**src/rtl/cmp_swap_responder.sv**
```systemverilog
// Compare-and-swap responder for the bubble-sort datapath: one j per request, swaps
// mem[j]/mem[j+1] when out of order, then pulses o_ack. Define CMP_SWAP_SIGNED_EN for a signed compare.
module cmp_swap_responder #(
   parameter int SIZE_ADDR = 8,
   parameter int DATA_W    = 16,
   parameter int CNT_W     = 16
) (
   input  logic                 i_clk,
   input  logic                 i_rst,
   input  logic [SIZE_ADDR-1:0] i_num_elems,
   input  logic                 i_req,
   input  logic [SIZE_ADDR-1:0] i_value_j,
   output logic                 o_busy,
   output logic                 o_rd_en,
   output logic [SIZE_ADDR-1:0] o_rd_addr,
   input  logic [DATA_W-1:0]    i_rd_data,
   output logic                 o_wr_en,
   output logic [SIZE_ADDR-1:0] o_wr_addr,
   output logic [DATA_W-1:0]    o_wr_data,
   output logic                 o_ack,
   output logic                 o_swapped,
   output logic                 o_oob,
   input  logic                 i_clr_cnt,
   output logic [CNT_W-1:0]     o_swap_cnt,
   output logic [2:0]           o_state
);

   // Handshake: i_req is honoured only in IDLE (o_busy low); every accepted request
   // ends with exactly one o_ack pulse unless reset intervenes.
   typedef enum logic [2:0] {
      S_IDLE = 3'd0,
      S_RD_A = 3'd1,
      S_RD_B = 3'd2,
      S_CAP  = 3'd3,
      S_CMP  = 3'd4,
      S_WR_A = 3'd5,
      S_WR_B = 3'd6,
      S_ACK  = 3'd7
   } state_t;

   state_t               state;
   logic [SIZE_ADDR-1:0] j_q;
   logic [DATA_W-1:0]    a_q;
   logic [DATA_W-1:0]    b_q;
   logic                 oob_q;
   logic [SIZE_ADDR:0]   req_j_inc;
   logic                 req_oob;
   logic                 a_gt_b;

   // One extra bit so j = all-ones is out of bounds instead of wrapping to 0.
   assign req_j_inc = {1'b0, i_value_j} + (SIZE_ADDR + 1)'(1);
   assign req_oob   = (req_j_inc >= {1'b0, i_num_elems});

`ifdef CMP_SWAP_SIGNED_EN
   assign a_gt_b = ($signed(a_q) > $signed(b_q));
`else
   assign a_gt_b = (a_q > b_q);
`endif

   assign o_state = state;

   always_ff @(posedge i_clk) begin
      if (i_rst) begin
         state      <= S_IDLE;
         j_q        <= '0;
         a_q        <= '0;
         b_q        <= '0;
         oob_q      <= 1'b0;
         o_busy     <= 1'b0;
         o_rd_en    <= 1'b0;
         o_rd_addr  <= '0;
         o_wr_en    <= 1'b0;
         o_wr_addr  <= '0;
         o_wr_data  <= '0;
         o_ack      <= 1'b0;
         o_swapped  <= 1'b0;
         o_oob      <= 1'b0;
         o_swap_cnt <= '0;
      end else begin
         o_rd_en   <= 1'b0;
         o_wr_en   <= 1'b0;
         o_ack     <= 1'b0;
         o_swapped <= 1'b0;
         o_oob     <= 1'b0;

         if (i_clr_cnt)
            o_swap_cnt <= '0;
         else if (state == S_WR_B && o_swap_cnt != {CNT_W{1'b1}})
            o_swap_cnt <= o_swap_cnt + CNT_W'(1);

         case (state)
            S_IDLE: begin
               if (i_req) begin
                  j_q    <= i_value_j;
                  o_busy <= 1'b1;
                  oob_q  <= req_oob;
                  if (req_oob) begin
                     // Skip the RAM entirely; CMP turns this into an oob ack.
                     state <= S_CMP;
                  end else begin
                     state     <= S_RD_A;
                     o_rd_en   <= 1'b1;
                     o_rd_addr <= i_value_j;
                  end
               end
            end
            S_RD_A: begin
               state     <= S_RD_B;
               o_rd_en   <= 1'b1;
               o_rd_addr <= j_q + SIZE_ADDR'(1);
            end
            S_RD_B: begin
               state <= S_CAP;
               a_q   <= i_rd_data;
            end
            S_CAP: begin
               state <= S_CMP;
               b_q   <= i_rd_data;
            end
            S_CMP: begin
               if (!oob_q && a_gt_b) begin
                  state     <= S_WR_A;
                  o_wr_en   <= 1'b1;
                  o_wr_addr <= j_q;
                  o_wr_data <= b_q;
               end else begin
                  state <= S_ACK;
                  o_ack <= 1'b1;
                  o_oob <= oob_q;
               end
            end
            S_WR_A: begin
               state     <= S_WR_B;
               o_wr_en   <= 1'b1;
               o_wr_addr <= j_q + SIZE_ADDR'(1);
               o_wr_data <= a_q;
            end
            S_WR_B: begin
               state     <= S_ACK;
               o_ack     <= 1'b1;
               o_swapped <= 1'b1;
            end
            S_ACK: begin
               state  <= S_IDLE;
               o_busy <= 1'b0;
            end
            default: state <= S_IDLE;
         endcase
      end
   end

endmodule

```
**config.mk**
```make
export PLATFORM = asap7
export DESIGN_NAME = cmp_swap_responder
export DESIGN_NICKNAME = d
export VERILOG_FILES = /design/src/rtl/cmp_swap_responder.sv
export SDC_FILE = /design/constraint.sdc
export NUM_CORES = 1
export LEC_CHECK = 0
export BUFFER_PORTS_ARGS = -buffer_cell BUFx3_ASAP7_75t_R
export CORE_UTILIZATION = 58
export CORNER = BC
export DETAILED_ROUTE_END_ITERATION = 8
export PLACE_DENSITY = 0.82
export SYNTH_ARGS = -nofsm -noshare
export SYNTH_HDL_FRONTEND = slang
export SYNTH_SLANG_ARGS = --single-unit
```
**constraint.sdc**
```tcl
# times in ps, capacitances in fF
create_clock -name i_clk -period 310 [get_ports i_clk]
set_input_delay 46.5 -clock i_clk [delete_from_list [all_inputs] [get_ports i_clk]]
set_output_delay 46.5 -clock i_clk [all_outputs]
set_load 0.5 [all_outputs]
```
==> out/qor.csv, run 1 <==
metric;value;unit
status;completed;
cp-end-kind;flip-flop;
clock_path_buffers;2;
syn_area;79.8;um2
min_to;b_q[12]$_SDFFE_PP0P_;
diodes;0;
core-area;135;um2
die_h;13.7;um
pwr-share-seq;39.1;%
slowest_delay;50;ps
postCtsSetupBuffers;0;
switchingPower;676;uW
fmax;3530;MHz
startpoint_type;flip-flop;
slowest_stage;DFFHQNx1;
dp_cells;792;
synthTopCellsByArea;DFFHQNx1 (36%), OA211x2 (7.5%), AO21x1 (7.2%);
p_int;1.21;mW
power_leakage;59.1;nW
relSlewSlack;63.4;%
hold_slack;14.6;ps
syn_nets;678;
io_pins;93;
first_pass_iters;4;
vdd_drop_max;0.00635;V
comb_power_share;46.8;%
vias;5812;
cts-buffers-inserted;9;
htree_levels;3;
crit_type;reg -> reg;
cp_max_fo;16;
postCtsResizedCells;0;
synth_cells;642;
yosys_warnings;1;
grt_pass1_vias;5484;
clockRootBuffer;BUFx4;
powerDensity;21000;nW/um2
final.period_utilization;91.4;%
wl_per_cell;1.89;um
drc_errors;0;
maxSlewViolCount;0;
final_nets;753;
yosysTopAreaCell;DFFHQNx1;
hold_violations;0;
worstMarginPinSlew;117;ps
rsz0062_at_grt;false;
drive_above_1_share;35.6;%
cts_tree;built;
clock_latency;49;ps
finalWeightedCongestion;0.566;
setup_tns;0;ps
postCtsHoldBufs;0;
grtUsageTotal;9.92;%
rows;43;
dp_slack;32.0;ps
worst_hold_path_type;in -> reg;
timing.rr.end;o_wr_data[1]$_SDFFE_PP0P_;
netSwitchingFraction;35.9;%
syn-mean-instance-area;0.124;um2
grt_max_degree;35;
vias_per_cell;7.19;
clk_pin_slew;22;ps
finalSetupViolations;0;
cp.required;346;ps
antenna_left;0;
post_dp_cell_area;88.1;um2
die_area;189;um2
wl;1.53;mm
start_util;58.9;%
ff2ff_setup_slack;27;ps
cts.sinks;98;
grt-ovfl-total;0;
r2r_cells;9;
first_iter_violations;147;
synth_top_area_share;35.8;%
crit_chain;XNOR2x2, OA211x2, AND4x1, OA21x2, OR4x1, AO21x1, BUFx3, AO21x1, AOI21x1;
reg2reg_from;b_q[7]$_SDFFE_PP0P_;
whs_path_depth;2;
cap_violations;0;
final_cell_area;89.7;um2
yosysUniqueCellTypes;43;
die_w;13.7;um
synth-seq-area-share;35.8;%
min_from;i_rd_data[12];
layout.cells.non_filler;808;
synth-seq-cells;98;
grt_pass1_wl;2.51;mm
port_buffers;92;
dpl.hpwl;1.16;mm
cp_common_cell;AO21x1;
p_clk_share;14.1;%
synthToLayoutAreaGrowth;12.4;%
skew;3.85;ps
critPathArrivalTime;319;ps
finalWorstSetupSlack;26.7;ps
period_needed;283;ps
-- cells by family (layout without fill, tap and decap cells) --
kind of cell / count (synthesis) / count (layout) / share of synthesized area [%]
flip-flops: 98 / 98 / 35.8
adder cells (fa/ha/maj): 4 / 4 / 0.658
AND/OR/NAND/NOR: 202 / 202 / 24.1
buffers and inverters: 130 / 210 / 9.06
AO/OA/AOI/OAI: 181 / 181 / 25.0
XOR/XNOR: 27 / 27 / 5.44
-- placed cells by master, fill, tap and decap left out, drive strengths merged, types with 3 or more instances in the layout --
master / count
NAND3: 6
AND4: 13
XNOR2: 21
AO221: 3
AND3: 36
OR3: 35
AOI211: 3
AO22: 3
XOR2: 6
NOR2: 23
MAJ: 4
NAND2: 51
AND5: 4
AOI21: 23
AO21: 66
OR2: 12
INV: 91
AND2: 14
BUF: 119
OAI21: 8
OA21: 13
OA211: 51
DFFHQN: 98
OR4: 6
-- cell type report --
cell class | instances | area [um2]
fillers | 714 | 45.7
flip-flops and latches | 98 | 28.6
inverters | 90 | 3.94
clock buffers | 15 | 1.53
well taps | 86 | 2.51
repair buffers | 104 | 9.10
clock inverters | 1 | 0.0729
multi-input cells | 414 | 44.0
-- worst max-delay path by stage --
stage / cells past startpoint / startpoint / slack, ps / end
3_5_place_dp: 9 / i_value_j[4] / 32 / o_rd_addr[6]$_SDFFE_PP0P_
2_1_floorplan: 10 / i_value_j[1] / 50 / o_rd_addr[2]$_SDFFE_PP0P_
6_report: 9 / b_q[7]$_SDFFE_PP0P_ / 27 / o_wr_data[1]$_SDFFE_PP0P_
4_1_cts: 9 / b_q[7]$_SDFFE_PP0P_ / 31 / o_wr_data[4]$_SDFFE_PP0P_
5_1_grt: 9 / b_q[7]$_SDFFE_PP0P_ / 21 / o_wr_data[9]$_SDFFE_PP0P_
3_3_place_gp: 9 / i_value_j[4] / 35 / o_rd_addr[4]$_SDFFE_PP0P_
-- sequential cells by signal (all words and copies together) (netlist names) --
signal,count
oob_q,1
o_swap_cnt,16
a_q,16
o_ack,1
o_oob,1
o_wr_en,1
o_wr_data,16
j_q,8
o_rd_addr,8
o_rd_en,1
o_busy,1
o_state,3
b_q,16
o_wr_addr,8
o_swapped,1
-- power groups by stage --
stage,clock network [mW],registers (mW),logic [mW]
6_report,0.265,0.737,0.882
5_1_grt,0.280,0.743,0.915
4_1_cts,0.267,0.736,0.878
3_5_place_dp,0,0.757,0.875
3_3_place_gp,0,0.754,0.865
2_1_floorplan,0,0.741,0.771
-- stage by stage --
stage	util, %	total power [mW]
2_1_floorplan	-	1.51
3_3_place_gp	65.1	1.62
3_5_place_dp	65.1	1.63
4_1_cts	66.3	1.88
5_1_grt	66.3	1.94
6_report	66.3	1.88
-- synthesized netlist by cell type (all sizes together) --
cell	instances
AO211	2
XOR2	6
AND2	14
AND4	13
DFFHQN	98
OA211	51
MAJ	4
OAI21	8
NOR2	23
AND5	4
OR4	6
AO32	1
NAND2	51
INV	90
OA222	1
AOI22	2
BUF	40
XNOR2	21
AND3	36
AOI221	1
OA22	2
OA21	13
NAND3	6
AOI21	23
AO221	3
OR2	12
AOI211	3
OR3	35
OAI22	1
OR5	2
AO21	66
OA31	1
AO22	3
-- metal layers --
metal / share of wire (%) / global-route usage, % / routed length [um] / vias up
M1: - / - / - / 2343
M2: 40 / 23.6 / 605 / 3093
M3: 48 / 19.1 / 730 / 322
M4: 9.6 / 2.96 / 147 / 54
M5: 2.9 / 2.93 / 44 / 0
M6: 0 / 0 / 0 / 0
M7: 0 / 0 / 0 / -
-- worst max-delay path: cells and delay by family, from the launching register on --
family / cells / cell delay (ps)
buf+inv: 1 / 31
xor+xnor: 1 / 29
compound gates: 5 / 109
flops: 1 / 50
simple gates: 2 / 47
Power figures use the tool's default switching activity.
==> run 2: changes to the inputs <==
- CORE_UTILIZATION: 58 -> 60
- PLACE_DENSITY: 0.82 -> 0.85
- clock period: 310 -> 336 ps (I/O delays scaled with it)
==> run 2 against run 1 <==
  * Routed wire length fell by 3.8%
  * Worst hold slack improved by 4.1 ps
  * Register-to-register slack improved by 29 ps
  * Fmax rose by 1.2%
  * First-iteration DRC count rose by 31%
  * Sequential share of layout area rose by 0.052 points
  * Sequential cell count did not move
  * Clock power barely moved
  * Critical endpoint is now o_wr_data[4]$_SDFFE_PP0P_
  * Largest cell class unchanged
==> out/qor.csv, run 2 (synthesis gave the netlist of run 1 again) <==
metric;value;unit;change
vias_per_cell;7.18;;was 7.19
grt_pass1_vias;5450;;was 5,484
powerDensity;19500;nW/um2;was 21,000 nW/um2
p_clk_share;15.0;%;was 14.1%
clock_latency;49;ps;about the same
drc_errors;0;;unchanged
startpoint_type;flip-flop;;unchanged
cp-end-kind;flip-flop;;unchanged
port_buffers;92;;unchanged
die_w;13.5;um;was 13.7 um
synthToLayoutAreaGrowth;12.2;%;was 12.4%
cp_max_fo;20;;was 16
cts.sinks;98;;unchanged
maxSlewViolCount;0;;unchanged
grt-ovfl-total;0;;unchanged
pwr-share-seq;39.2;%;was 39.1%
postCtsSetupBuffers;0;;unchanged
cap_violations;0;;unchanged
netSwitchingFraction;35.4;%;was 35.9%
htree_levels;3;;unchanged
switchingPower;619;uW;was 676 uW
grt_pass1_wl;2.42;mm;was 2.51 mm
comb_power_share;45.9;%;was 46.8%
final_cell_mix;BUFx3 (100), DFFHQNx1 (98), INVx1 (90);;was BUFx3 (104), DFFHQNx1 (98), INVx1 (90)
antenna_left;0;;unchanged
worstMarginPinSlew;117;ps;about the same
power;1.75;mW;was 1.88 mW
clock_path_buffers;2;;unchanged
final_cell_area;89.6;um2;was 89.7 um2
start_util;61.2;%;was 58.9%
clk_pin_slew;21;ps;was 22 ps
clockRootBuffer;BUFx4;;unchanged
die_h;13.5;um;was 13.7 um
status;completed;;unchanged
setup_tns;0;ps;unchanged
grt_max_degree;41;;was 35
vias;5758;;was 5,812
final_nets;750;;was 753
relSlewSlack;63.5;%;was 63.4%
crit_type;reg -> reg;;unchanged
worst_hold_path_type;in -> reg;;unchanged
min_from;i_rd_data[12];;unchanged
final.period_utilization;83.3;%;was 91.4%
min_to;a_q[12]$_SDFFE_PP0P_;;was b_q[12]$_SDFFE_PP0P_
power_leakage;59.0;nW;was 59.1 nW
critPathArrivalTime;316;ps;was 319 ps
io_pins;93;;unchanged
n_fill_cell;699;;was 714
die_area;183;um2;was 189 um2
postCtsResizedCells;0;;unchanged
post-route-util;68.7;%;was 66.3%
timing.rr.end;o_wr_data[4]$_SDFFE_PP0P_;;was o_wr_data[1]$_SDFFE_PP0P_
wl;1.47;mm;was 1.53 mm
reg2reg_from;b_q[7]$_SDFFE_PP0P_;;unchanged
rows;42;;was 43
diodes;0;;unchanged
whs_path_depth;2;;unchanged
cts_tree;built;;unchanged
fmax;3570;MHz;was 3530 MHz
p_int;1.13;mW;was 1.21 mW
r2r_cells;9;;unchanged
first_iter_violations;192;;was 147
first_pass_iters;4;;unchanged
finalSetupViolations;0;;unchanged
hold_violations;0;;unchanged
skew;3.29;ps;was 3.85 ps
m3WireLength;682;um;was 730 um
finalWeightedCongestion;0.554;;was 0.566
core-area;130;um2;was 135 um2
drive_above_1_share;35.2;%;was 35.6%
vdd_drop_max;0.00600;V;was 0.00635 V
post_dp_cell_area;87.9;um2;was 88.1 um2
period_needed;280;ps;was 283 ps
wl_per_cell;1.83;um;was 1.89 um
wl_m2;566;um;was 605 um
cts-buffers-inserted;9;;unchanged
postCtsHoldBufs;0;;unchanged
grtUsageTotal;10.0;%;was 9.92%
routed-wl-m4;170;um;was 147 um
final_common_cell;BUFx3;;unchanged
rsz0062_at_grt;false;;unchanged
cp.required;372;ps;was 346 ps
dpl.hpwl;1.12;mm;was 1.16 mm
startpoint;b_q[7]$_SDFFE_PP0P_;;unchanged
ff2ff_setup_slack;56;ps;was 27 ps
==> run 2: critical path, stage by stage (launching register included) <==
cell and delay (ps):
DFFHQNx1 49, XNOR2x2 29, OA211x2 30, AND4x1 14, OA21x2 13, OR4x1 35, AO21x1 32, BUFx3 30
AO21x1 22, AOI21x1 8
==> run 2: per-layer routing <==
metal	global-route usage (%)	part of all wire, %	vias to the layer above
M7	0	0	-
M3	19.2	46	316
M6	0	0	0
M4	3.82	12	55
M5	3.23	3.3	0
M2	23.0	39	3050
M1	-	-	2337
==> run 2: area by class of cell <==
type	count	area, um2	area share [%]
sequential	98	28.6	31.9
clock inverter	1	0.0729	0.0814
multi-input combinational	414	44.0	49.1
clock buffer	14	1.65	1.84
tap	84	2.45	2.73
timing repair buffer	101	8.89	9.93
inverter	90	3.94	4.39
==> run 2: worst max-delay path by stage <==
| stage | cells after the start | endpoint |
|---|---|---|
| floorplan | 10 | o_rd_addr[2]$_SDFFE_PP0P_ |
| global placement | 9 | o_rd_addr[4]$_SDFFE_PP0P_ |
| detailed placement | 9 | o_rd_addr[4]$_SDFFE_PP0P_ |
| CTS | 9 | o_wr_data[4]$_SDFFE_PP0P_ |
| global route | 9 | o_wr_data[8]$_SDFFE_PP0P_ |
| finish | 9 | o_wr_data[4]$_SDFFE_PP0P_ |
==> run 2: per-stage QoR <==
step           hold slack, ps  setup WS (ps)  cells
3_5_place_dp             41.0           54.0    787
5_1_grt                  16.4           51.5    802
2_1_floorplan            39.1           72.5    642
4_1_cts                  18.2           59.9    802
3_3_place_gp             40.4           58.1    787
6_report                 18.7           56.0    802
==> run 2: power by group through the flow <==
| stage | Combinational, mW | Clock (mW) | Sequential (mW) |
|---|---|---|---|
| 6_report | 0.802 | 0.262 | 0.685 |
| 3_3_place_gp | 0.788 | 0 | 0.702 |
| 5_1_grt | 0.839 | 0.276 | 0.691 |
| 2_1_floorplan | 0.711 | 0 | 0.684 |
| 4_1_cts | 0.800 | 0.264 | 0.684 |
| 3_5_place_dp | 0.797 | 0 | 0.703 |
==> run 3: changes to the inputs <==
- ABC_AREA: default -> 1
- CORE_UTILIZATION: 60 -> 53
- PLACE_DENSITY: 0.85 -> 0.79
- clock period: 336 -> 230 ps (I/O delays scaled with it)
==> run 3 against run 2 <==
  * Critical path depth grew 2
  * Core utilization shrank 4.5 points
  * Fmax grew 27%
  * Non-clock buffer count grew 46
  * Area after synthesis grew 6.3%
  * Combinational power grew 56%
  * Count of clock-buffer cells in the layout grew 2
  * Worst hold slack lost 16 ps
  * Sequential cell count is the same
  * Highest routed layer unchanged
==> out/qor.csv, run 3 <==
metric;value;unit;change
worst_hold_path_type;in -> reg;;unchanged
final_common_cell;BUFx3;;unchanged
cts-buffers-inserted;9;;unchanged
relSlewSlack;65.5;%;was 63.5%
cts_tree;built;;unchanged
vias_per_cell;6.61;;was 7.18
synth_common_cells;INVx1 (120), NAND2x1 (99), DFFHQNx1 (98);;was DFFHQNx1 (98), INVx1 (90), AO21x1 (66)
postCtsSetupBuffers;0;;unchanged
cts.sinks;98;;unchanged
synth_cells;715;;was 642
io_pins;93;;unchanged
ys_async_sr_fraction;0;%;unchanged
cp.required;271;ps;was 372 ps
period_needed;220;ps;was 280 ps
die_w;14.7;um;was 13.5 um
drc_errors;0;;unchanged
vias;6170;;was 5,758
diodes;0;;unchanged
skew;3.58;ps;was 3.29 ps
finalSetupViolations;0;;unchanged
timing.rr.end;o_swap_cnt[14]$_SDFFE_PP0P_;;was o_wr_data[4]$_SDFFE_PP0P_
synth-seq-cells;98;;unchanged
clock_latency;50;ps;was 49 ps
port_buffers;92;;unchanged
first_pass_iters;4;;unchanged
busiest_layer;M2;;unchanged
post_dp_cell_area;97.0;um2;was 87.9 um2
use_m3;18.7;%;was 19.2%
hold_slack;2.72;ps;was 18.7 ps
hold_violations;0;;unchanged
die_area;215;um2;was 183 um2
synth_top_area_share;33.7;%;was 35.8%
antenna_left;0;;unchanged
r2r_cells;11;;was 9
grt_max_degree;35;;was 41
whs_path_depth;2;;unchanged
syn_nets;751;;was 678
finalWorstSetupSlack;9.53;ps;was 56.0 ps
worstMarginPinSlew;110;ps;was 117 ps
first_iter_violations;110;;was 192
cap_violations;0;;unchanged
syn_area;84.9;um2;was 79.8 um2
crit_type;reg -> reg;;unchanged
post-route-util;64.2;%;was 68.7%
wl_per_cell;1.74;um;was 1.83 um
core-area;156;um2;was 130 um2
gr-usage-m2;22.1;%;was 23.0%
grt-ovfl-total;0;;unchanged
fmax;4540;MHz;was 3570 MHz
die_h;14.7;um;was 13.5 um
min_to;b_q[8]$_SDFFE_PP0P_;;was a_q[12]$_SDFFE_PP0P_
cp_max_fo;4;;was 20
synth-seq-area-share;33.7;%;was 35.8%
ff2ff_setup_slack;10;ps;was 56 ps
final_cell_mix;BUFx3 (132), INVx1 (120), NAND2x1 (99);;was BUFx3 (100), DFFHQNx1 (98), INVx1 (90)
maxSlewViolCount;0;;unchanged
clk_pin_slew;22;ps;was 21 ps
use_m4;2.59;%;was 3.82%
dp_slack;-2.30;ps;was 54.0 ps
final.period_utilization;95.9;%;was 83.3%
vdd_drop_max;0.00760;V;was 0.00600 V
finalWeightedCongestion;0.605;;was 0.554
rsz0062_at_grt;false;;unchanged
reg2reg_from;o_swap_cnt[0]$_SDFFE_PP0P_;;was b_q[7]$_SDFFE_PP0P_
startpoint_type;flip-flop;;unchanged
synthToLayoutAreaGrowth;18.1;%;was 12.2%
synth-main-ff-cell;DFFHQNx1;;unchanged
powerDensity;26500;nW/um2;was 19,500 nW/um2
grt_pass1_vias;5954;;was 5,450
status;completed;;unchanged
min_from;i_rd_data[8];;was i_rd_data[12]
yosysUniqueCellTypes;32;;was 43
rows;46;;was 42
cp-end-kind;flip-flop;;unchanged
htree_levels;3;;unchanged
drive_above_1_share;31.3;%;was 35.2%
dpl.hpwl;1.29;mm;was 1.12 mm
final_nets;872;;was 750
start_util;54.3;%;was 61.2%
synth.most_common_cell;INVx1;;was DFFHQNx1
clockRootBuffer;BUFx4;;unchanged
clock_path_buffers;2;;unchanged
critPathArrivalTime;261;ps;was 316 ps
yosys_warnings;1;;unchanged
wl;1.62;mm;was 1.47 mm
power_leakage;67.8;nW;was 59.0 nW
synthTopCellsByArea;DFFHQNx1 (34%), NAND2x1 (10%), AOI21x1 (7.0%);;was DFFHQNx1 (36%), OA211x2 (7.5%), AO21x1 (7.2%)
final_cell_area;100;um2;was 89.6 um2
yosysTopAreaCell;DFFHQNx1;;unchanged
grt_pass1_wl;2.68;mm;was 2.42 mm
grtUsageTotal;9.57;%;was 10.0%
syn-mean-instance-area;0.119;um2;was 0.124 um2
==> run 3: metrics by stage <==
stage,TNS (ps),instances,total power [mW]
global route,0,933,2.74
floorplan,-17.7,715,1.93
global placement,0,909,2.13
finish,0,933,2.66
CTS,0,926,2.66
detailed placement,-13.3,909,2.15
==> run 3: what timing repair did <==
action,CTS,global route
hold buffers,1,7
hold endpoints to repair,1,7
resized for setup,0,0
==> run 3: power by group <==
group / leakage (nW) / switching (mW) / internal, mW / total, mW
logic: 49.3 / 0.714 / 0.537 / 1.25
clock network: 2.41 / 0.222 / 0.312 / 0.534
registers: 16.1 / 0.0619 / 0.813 / 0.875
==> run 3: how the worst max path moves through the flow <==
stage	startpoint	endpoint
2_1_floorplan	b_q[7]$_SDFFE_PP0P_	o_oob$_SDFF_PP0_
3_3_place_gp	i_value_j[1]	o_rd_addr[5]$_SDFFE_PP0P_
3_5_place_dp	i_value_j[1]	o_rd_addr[6]$_SDFFE_PP0P_
4_1_cts	o_swap_cnt[1]$_SDFFE_PP0P_	o_swap_cnt[14]$_SDFFE_PP0P_
5_1_grt	o_swap_cnt[0]$_SDFFE_PP0P_	o_swap_cnt[12]$_SDFFE_PP0P_
6_report	o_swap_cnt[0]$_SDFFE_PP0P_	o_swap_cnt[14]$_SDFFE_PP0P_
==> run 3: per-layer routing <==
metal	routed length (um)	vias to the layer above
M7	0	-
M6	0	0
M5	65	0
M4	156	60
M3	777	325
M2	625	3238
M1	-	2547
==> run 3: worst max-delay path: stages (launching register included) <==
cell      delay [ps]
DFFHQNx1          42
NOR2x1            14
AND3x1            24
AND2x2            20
AND3x1            23
NAND2x1           13
INVx1             14
NAND2x1            9
NOR2x1            11
NAND2x1           14
AND2x2            19
NOR2x1             7
==> run 3: cells by family (layout without fill, tap and decap cells) <==
| logic type | Yosys count | after routing | synth area share, % |
|---|---|---|---|
| compound gates | 187 | 187 | 24.4 |
| xor+xnor | 18 | 18 | 3.40 |
| simple gates | 246 | 246 | 27.5 |
| flops | 98 | 98 | 33.7 |
| buf+inv | 160 | 286 | 10.1 |
| fa+ha+maj | 6 | 6 | 0.928 |
==> run 3: final cells by class <==
type | count | area (um2)
well taps | 92 | 2.68
repair buffers | 147 | 13.2
multi-input cells | 457 | 47.7
clock buffers | 16 | 2.68
fillers | 836 | 56.0
flip-flops and latches | 98 | 28.6
inverters | 123 | 5.44
